### src/rtl/adder_4bit_pkg.sv
// Common datapath constants shared by the adder and its neighbours.
package adder_4bit_pkg;

    localparam int unsigned ADDER_W = 4;

endpackage

### src/rtl/adder_4bit_full_adder.sv
// One-bit full-adder cell; the adder's carry chain is built from WIDTH of these.
module full_adder (
    input  logic a,
    input  logic b,
    input  logic cin,
    output logic s,
    output logic cout
);

    logic w_p;

    assign w_p  = a ^ b;
    assign s    = w_p ^ cin;
    assign cout = (a & b) | (cin & w_p);

endmodule

### src/rtl/adder_4bit.sv
// Ripple-carry adder with a same-cycle sum and a one-stage registered copy
// carrying carry-out, two's-complement overflow and a valid flag.
module adder_4bit
    import adder_4bit_pkg::*;
#(
    parameter int unsigned WIDTH = ADDER_W
) (
    input  logic             clk,
    input  logic             rst_n,
    input  logic [WIDTH-1:0] a,
    input  logic [WIDTH-1:0] b,
    input  logic             cin,
    input  logic             in_valid,
    output logic [WIDTH-1:0] s,
    output logic             cout,
    output logic [WIDTH-1:0] s_q,
    output logic             cout_q,
    output logic             ovf_q,
    output logic             out_valid
);

    logic [WIDTH:0]   w_c;
    logic [WIDTH-1:0] w_s;
    logic             w_ovf;

    logic [WIDTH-1:0] r_s_q;
    logic             r_cout_q;
    logic             r_ovf_q;
    logic             r_out_valid;

    assign w_c[0] = cin;

    // Carry ripples strictly bit by bit from cell 0 upward.
    for (genvar gi = 0; gi < WIDTH; gi++) begin : g_cell
        full_adder u_fa (
            .a    (a[gi]),
            .b    (b[gi]),
            .cin  (w_c[gi]),
            .s    (w_s[gi]),
            .cout (w_c[gi+1])
        );
    end

    assign w_ovf = w_c[WIDTH] ^ w_c[WIDTH-1];
    assign s     = w_s;
    assign cout  = w_c[WIDTH];

    // Result register: data holds when idle, valid is a one-cycle pulse per capture.
    always_ff @(posedge clk or negedge rst_n) begin
        if (!rst_n) begin
            r_s_q       <= WIDTH'(0);
            r_cout_q    <= 1'b0;
            r_ovf_q     <= 1'b0;
            r_out_valid <= 1'b0;
        end else begin
            r_out_valid <= in_valid;
            if (in_valid) begin
                r_s_q    <= w_s;
                r_cout_q <= w_c[WIDTH];
                r_ovf_q  <= w_ovf;
            end
        end
    end

    assign s_q       = r_s_q;
    assign cout_q    = r_cout_q;
    assign ovf_q     = r_ovf_q;
    assign out_valid = r_out_valid;

endmodule

### config.mk
export PLATFORM = ihp-sg13g2
export DESIGN_NAME = adder_4bit
export DESIGN_NICKNAME = d
export VERILOG_FILES = /design/src/rtl/adder_4bit_pkg.sv /design/src/rtl/adder_4bit_full_adder.sv /design/src/rtl/adder_4bit.sv
export SDC_FILE = /design/constraint.sdc
export NUM_CORES = 1
export LEC_CHECK = 0
export BUFFER_PORTS_ARGS = -buffer_cell sg13g2_buf_1
export CAP_MARGIN = 0
export CORE_AREA = 20 20 83 86
export CTS_CLUSTER_DIAMETER = 120
export CTS_CLUSTER_SIZE = 5
export DETAILED_ROUTE_END_ITERATION = 8
export DIE_AREA = 0 0 103 106
export SLEW_MARGIN = 40
export SYNTH_ARGS = -nofsm -noshare
export SYNTH_HDL_FRONTEND = slang
export SYNTH_SLANG_ARGS = --single-unit
### constraint.sdc
create_clock -name clk -period 1.3 [get_ports clk]
set_clock_uncertainty 0.05 [all_clocks]
set_input_delay 0.26 -clock clk [delete_from_list [all_inputs] [get_ports clk]]
set_output_delay 0.26 -clock clk [all_outputs]
set_load 0.05 [all_outputs]
## After elaboration in Yosys (flattened, before gate mapping)

Index checks and enable logic that the tools add are counted.

| word-level totals | value |
|---|---|
| input bits | 12 |
| output and inout port bits | 12 |
| bits in registers | 7 |
| logic and storage cells | 25 |

| cells by class | value |
|---|---|
| bitwise gates (word level) | 21 |

Operators by type and width:

| operator | count |
|---|---|
| $xor 1x1->1 | 9 |
| $and 1x1->1 | 8 |
| $or 1x1->1 | 4 |

## Longest topological paths before layout

Gate-level depths: netlist of the first run.

| logic depth | value |
|---|---|
| depth in word-level cells | 10 |
| gate-level depth with buffers | 5 |

## Hierarchy

A second synthesis of the first run with hierarchy kept.

| second synthesis, totals | value |
|---|---|
| cells, all modules | 36 |
| area, all modules | 698.5 µm² |

Modules (own cells, without submodules):

| module | times used | cells an instance | area an instance (µm²) | sequential area each (µm²) |
|---|---|---|---|---|
| adder_4bit | 1 | 16 | 488.1 | 342.9 |
| full_adder | 4 | 5 | 52.6 | 0.0 |

## Least setup slack after synthesis of the first run

No wires, ideal clock.

| timing path | value |
|---|---|
| kind | input-to-output |
| start point | input port a[1] |
| end point | output port cout |
| required time | 0.990 ns |
| stages | 5 |
| path slack | -0.031 ns |
| data arrival time | 1.021 ns |
| path buffers | 0 |
| path through | o21ai_1 -> o21ai_1 -> o21ai_1 -> a21o_1 -> o21ai_1 |

| on the way | value |
|---|---|
| longest elaborated chain between the ends | 7 |
| elaborated cells between the ends (all ways) | 8 |
| those cells by class | bitwise (8) |

RTL lines:

| item | line | source |
|---|---|---|
| start: declaration | adder_4bit.sv:10 | `input logic [WIDTH-1:0] a,` |
| $xor 1x1->1 | adder_4bit_full_adder.sv:12 | `assign w_p = a ^ b;` |
| $and 1x1->1 | adder_4bit_full_adder.sv:14 | `assign cout = (a & b) \| (cin & w_p);` |
| $or 1x1->1 (*) | adder_4bit_full_adder.sv:14 |  |
| $and 1x1->1 (*) | adder_4bit_full_adder.sv:14 |  |
| $or 1x1->1 (*) | adder_4bit_full_adder.sv:14 |  |
| $and 1x1->1 (*) | adder_4bit_full_adder.sv:14 |  |
| $or 1x1->1 (*) | adder_4bit_full_adder.sv:14 |  |
| end: declaration | adder_4bit.sv:15 | `output logic cout,` |

Mark *: on every way between the ends. The rest lies on a longest branch, timed or not.

## Worst setup path after layout of the first run

| timing path | value |
|---|---|
| start point | input port a[0] |
| end point | output port s[2] |

| on the way | value |
|---|---|
| longest elaborated chain between the ends | 6 |
| elaborated cells between the ends (all ways) | 7 |
| those cells by class | bitwise (7) |

RTL lines:

| item | line | source |
|---|---|---|
| $xor 1x1->1 | adder_4bit_full_adder.sv:12 |  |
| $and 1x1->1 | adder_4bit_full_adder.sv:14 |  |
| $or 1x1->1 (*) | adder_4bit_full_adder.sv:14 |  |
| $and 1x1->1 (*) | adder_4bit_full_adder.sv:14 |  |
| $or 1x1->1 (*) | adder_4bit_full_adder.sv:14 |  |
| $xor 1x1->1 (*) | adder_4bit_full_adder.sv:13 | `assign s = w_p ^ cin;` |
| end: declaration | adder_4bit.sv:14 | `output logic [WIDTH-1:0] s,` |

Marked as above.

==> results of run 1 <==
power by group:
| group | switching [W] | internal (W) |
|---|---|---|
| clock network | 0.0000476 | 0.0000478 |
| logic | 0.000180 | 0.000133 |
| registers | 0.00000987 | 0.000332 |
per-stage QoR:
step                      hold slack [ns]  instance area, µm²  setup TNS (ns)    util  setup slack [ns]
after floorplan                    0.2422               843.7        -0.02354       -          -0.02354
after global routing               0.2371                1397         -0.4512  0.3702           -0.1864
after detailed placement           0.2590                1158         -0.5421  0.3067           -0.1513
after CTS                          0.2280                1332         -0.1551  0.3529          -0.07724
after global placement             0.2577                1158         -0.2752  0.3067          -0.09226
final                              0.2288                1397         -0.2032  0.3702           -0.1044
cells by family (layout without fill, tap and decap cells):
group,count (synthesis),after routing,share of synthesized area
AO/OA/AOI/OAI,14,14,0.1613
XOR/XNOR,8,8,0.1376
buffers and inverters,9,56,0.06882
flip-flops,7,7,0.4065
multiplexers,4,4,0.08602
AND/OR/NAND/NOR,13,13,0.1398
worst max-delay path, stage by stage:
cell and delay, ns:
buf_16 0.06, buf_8 0.07, o21ai_1 0.17, a21oi_1 0.11, o21ai_1 0.13, xnor2_1 0.16, buf_8 0.13
area by class of cell:
cell class                 count  area share
clock inverter                 1    0.003896
sequential                     7      0.2455
multi-input combinational     39      0.3260
clock buffer                   3     0.01948
inverter                       4     0.01558
timing repair buffer          48      0.3896
cell usage in the layout (no fill, tap or decap), drive strengths merged:
cell / synthesis / routed
a21oi: 3 / 3
buf: 5 / 51
xnor2: 6 / 6
nand2b: 1 / 1
or2: 2 / 2
nand3: 3 / 3
nand4: 2 / 2
nand2: 3 / 3
inv: 4 / 5
dfrbpq: 7 / 7
xor2: 2 / 2
a21o: 1 / 1
mux2: 4 / 4
nor2: 2 / 2
o21ai: 10 / 10
flip-flops by register name (all words and copies together) (netlist names):
name,cells
s_q,4
cout_q,1
out_valid,1
ovf_q,1
routing by layer:
metal | wire length, µm | part of all wire | vias to the layer above | global-route usage
Metal5 | 0 | 0 | - | 0
Metal4 | 21 | 0.0097 | 0 | 0
Metal1 | - | - | 285 | -
Metal2 | 1272 | 0.59 | 222 | 0.07862
Metal3 | 875 | 0.40 | 4 | 0.04279
path summary, 6_finish.rpt:
path	startpoint	end	cells after the start
max	a[0]	s[2]	7
min	in_valid	out_valid	1
max reg2reg	cout_q	cout_q	2
min reg2reg	s_q[2]	s_q[2]	1
max in group asynchronous	rst_n	s_q[2]	1
min in group asynchronous	rst_n	s_q[3]	1
what timing repair did:
| item | CTS | global route |
|---|---|---|
| resized for setup | 10 | 5 |
| endpoints found under the setup margin | 4 | 5 |
| setup buffers | 8 | 4 |
| pin swaps | 9 | 10 |
==> run metrics, run 1 <==
number of synthesis warnings 1; Placed Cells incl. Taps 87; final net count 115; Worst Hold Class primary input to flip-flop; area of the multi-input gates 455.4 µm²; Lkg Pwr 156.4 nW; chip width 103 µm; Total GRT Usage 0.02900; fillers 262; #FFs+latches synth 7; vias per inst 5.010; status finished, violations left; Max VDD drop 2.931 mV; TritonCTS Sinks 7; final std cells w/o fill 102; vias in the first global route 519; Inserted Diodes 0; pins over their fanout limit 0; synth cell count leaders o21ai_1 (10), dfrbpq_1 (7), xnor2_1 (6), buf_1 (5); Sequential cell area 342.9 µm²; layout cell share with drive strength beyond 1 0.2059; final hold viol count 0; row cnt 16; initial antenna violation count 0; power density of the placed cells 537.0 nW/µm²; Ports 24; cells after synthesis 55; DR pass1 iterations 3; die area 10920 µm²; top fanout value on the critical path 3; GPL Wtd Cong 0.5124; first-pass GRT wire length 3362 µm; Yosys cell types 18; Final setup viols 3; minimum clock period 1.404 ns; number of routed nets with antenna violations 0; Top FF cell, synth dfrbpq_1; CP Class primary input to primary output; cell area after synthesis 843.7 µm²; per-cell routed wire length 21.26 µm; violated checks negative setup slack; syn_area_per_cell 15.34 µm²; Yosys top cell by area dfrbpq_1; Slew HR 0.9089; Critical Path AT 1.09 ns; Initial Utilization 0.2236; CTS tree built; Worst-Skew Late Latency 0.15 ns; Root Buffer buf_2; final WL 2169 µm; actual slew at the worst max-slew pin 0.2283 ns; CP Data Required Time 0.99 ns; max-slew violation count 0; Pwr Total 0.0007503 W; post-synthesis sequential area ratio 0.4065; # H-tree levels 1; worst setup margin -0.1044 ns; port bufs 23; DR vias 511; CP endpoint kind primary output; top-count cell post-synth o21ai_1; RSZ-0062 raised after global routing true; CP startpoint kind primary input; setup slack, reg-to-reg 0.81 ns; die height 106 µm; Reg clk slew, reported paths 0.04 ns; TAP cells 0; gr ovfl total 0; max-cap violations 0; hold buffers post-CTS 0; Final HPWL DP 1732 µm; period utilization 1.080; area grow syn2layout 65.59%; Max Freq 712.1 MHz; ranking of synthesized cells by area dfrbpq_1 (41%), o21ai_1 (11%), xnor2_1 (10%); drt drc 0; largest net degree at the start of global routing 8; area fraction of the dominant cell type after synthesis 0.4065; CORE AREA 3774 µm²; Clock Tree Buf Depth 2; total CTS buffers 3; Iter 0 DRT Violations 29; Synth Net Count 67
Power figures use the tool's default switching activity.
==> run 2: changes to the inputs <==
--- a/config.mk
+++ b/config.mk
@@ -15,4 +15,5 @@
 export SLEW_MARGIN = 40
 export SYNTH_ARGS = -nofsm -noshare
 export SYNTH_HDL_FRONTEND = slang
+export SYNTH_HIERARCHICAL = 1
 export SYNTH_SLANG_ARGS = --single-unit
==> run 2 against run 1 <==
  * The flow still finishes with violations (negative setup slack)
  * Synthesized area is 17% lower
  * Non-clock buffer count down 7
  * Hold slack better by 0.023 ns
  * Register-to-register slack better by 0.02 ns
  * Global-route usage fell by 0.41 points
  * Routed wire length fell by 21%
  * Setup slack worse by 0.048 ns
  * Power down 2.8%
  * Final cell count shrank 22%
  * Clock power fell by 3.7%
==> run metrics, run 2 <==
status finished, violations left; violated checks negative setup slack; Clock Tree Buf Depth 2; max reg flops 4; worst r2r path cells 1; crit-path leading delay family XOR/XNOR gates; pins over their fanout limit 0; Initial Utilization 0.1851; CP bufs+invs 2; hold path depth 2; # H-tree levels 1; Lkg Pwr 168.5 nW; Worst-Skew Late Latency 0.14 ns; CP Data Required Time 0.99 ns; setup slack, reg-to-reg 0.83 ns; number of synthesis warnings 7; top fanout value on the critical path 3; minimum clock period 1.453 ns; die area 10920 µm²; gr ovfl total 0; CP max stage cell xnor2_1; worst hold endpoint ovf_q; post-synthesis simple-gate area fraction 0.09351; CP endpoint kind primary output; GPL Wtd Cong 0.4970; layout cell share with drive strength beyond 1 0.2375; ranking of synthesized cells by area dfrbpq_1 (49%), xnor2_1 (19%), mux2_1 (13%); Critical Path AT 1.14 ns; port bufs 23; final hold viol count 0; worst setup margin -0.1528 ns; utilization after layout 0.3087; Pwr Total 0.0007294 W; period utilization 1.118; actual slew at the worst max-slew pin 0.2249 ns; row cnt 16; Yosys top cell by area dfrbpq_1; synth cell count leaders nor2_1 (9), xnor2_1 (9), dfrbpq_1 (7), a21oi_1 (5), mux2_1 (5); Root Buffer buf_2; xor/xnor cell area share of the yosys netlist 0.1870; fillers 269; crit path cell chain buf_16 -> a21oi_2 -> nor2_2 -> a21oi_2 -> nor2_2 -> a21oi_2 -> nor2_2 -> xnor2_1 -> xnor2_1 -> buf_8; Yosys cell types 6; total CTS buffers 3; Ports 24; Reg clk slew, reported paths 0.04 ns; most frequent cells in the layout buf_1 (33), xnor2_1 (9), dfrbpq_1 (7); leading cell type in the layout, fill and taps excluded buf_1; Iter 0 DRT Violations 16; #FFs+latches synth 7; cells after synthesis 36; Total GRT Usage 0.02485; largest family of logic cells by synthesized area XOR/XNOR gates; Max VDD drop 1.542 mV; power density of the placed cells 626.2 nW/µm²; post-synthesis sequential area ratio 0.4909; CP Class primary input to primary output; worst hold start ovf_q; CORE AREA 3774 µm²; Final setup viols 6; largest net degree at the start of global routing 9; Reg2Reg Capture Point cout_q; DR pass1 iterations 2; chip width 103 µm; CP startpoint kind primary input; area grow syn2layout 66.75%; post-synthesis compound-gate area fraction 0.06494; area fraction of the dominant cell type after synthesis 0.4909; initial antenna violation count 0; RSZ-0062 raised after global routing true; vias per inst 4.250; final WL 1715 µm; DR vias 340; syn_area_per_cell 19.40 µm²; TritonCTS Sinks 7; drt drc 0; Inserted Diodes 0; post-place setup slack -0.2944 ns; Synth Net Count 48; number of routed nets with antenna violations 0; Slew HR 0.9103; max-cap violations 0; cell area after synthesis 698.5 µm²; first-pass GRT wire length 2757 µm; Max Freq 688.3 MHz; TAP cells 0; Top FF cell, synth dfrbpq_1; final net count 93; die height 106 µm; Worst Hold Class flip-flop to flip-flop; per-cell routed wire length 21.44 µm; Final HPWL DP 1456 µm; max-slew violation count 0; mux share of post-synthesis cell area 0.1299; WHS 0.2515 ns; CTS tree built; CP peak stage delay 0.16 ns; worst r2r src cout_q; vias in the first global route 395
-- run 2: changes by cell type after synthesis, sizes merged, moves of 2 or more --
cell / previous run / this run
o21ai: 10 / 0
nor2: 2 / 9
buf: 5 / 1
inv: 4 / 0
nand2: 3 / 0
nand3: 3 / 0
xnor2: 6 / 9
a21oi: 3 / 5
nand4: 2 / 0
or2: 2 / 0
xor2: 2 / 0
-- run 2: cell type report --
cell class                 count  area, µm²  area share
timing repair buffer          41      420.9      0.3614
sequential                     7      342.9      0.2944
multi-input combinational     28      368.3      0.3162
clock buffer                   3      27.22     0.02336
clock inverter                 1      5.443    0.004673
-- run 2: cells by family after synthesis --
family,after synthesis
flops,7
xor+xnor,9
buf+inv,1
mux,5
simple gates,9
compound gates,5
-- run 2: layer usage --
metal | up-vias | GRT usage | wire length, µm
Metal5 | - | 0 | 0
Metal3 | 0 | 0.03094 | 582
Metal2 | 129 | 0.07540 | 1132
Metal1 | 211 | - | -
Metal4 | 0 | 0 | 0
-- run 2: power by group --
part / switching (W) / total (W) / internal, W
registers: 0.0000105 / 0.000346 / 0.000336
clock network: 0.0000442 / 0.0000920 / 0.0000477
logic: 0.000174 / 0.000291 / 0.000117
-- run 2: how the worst max path moves through the flow --
stage	cells past startpoint	endpoint	slack (ns)	start
after global placement	10	s[3]	-0.22	cin
after floorplan	9	s_q[3]	-0.26	cin
after detailed placement	10	s[3]	-0.29	cin
after CTS	10	s[3]	-0.16	b[0]
final	10	s[3]	-0.15	b[0]
after global routing	10	s[3]	-0.26	b[0]
-- run 2: what timing repair did --
action                     in CTS  in global routing
pin swaps                       9                  4
hold buffers                    0                  0
gates resized for setup         7                  2
gates cloned                    0                  0
setup buffers                   7                  3
setup endpoints to repair       6                  7
-- run 2: worst min-delay path: cells and delay by family (launching register included) --
family | cells | cell delay (ns)
and+or+nand+nor | 1 | 0.06
AOI/OAI and AO/OA | 1 | 0.04
DFF | 1 | 0.18
-- run 2: stage by stage --
step	instance area, µm²	setup TNS (ns)	std cells
2_1_floorplan	729.4	-0.7659	36
3_3_place_gp	1018	-0.8423	69
3_5_place_dp	1018	-1.136	69
4_1_cts	1156	-0.4467	79
5_1_grt	1165	-1.070	80
6_report	1165	-0.4196	80
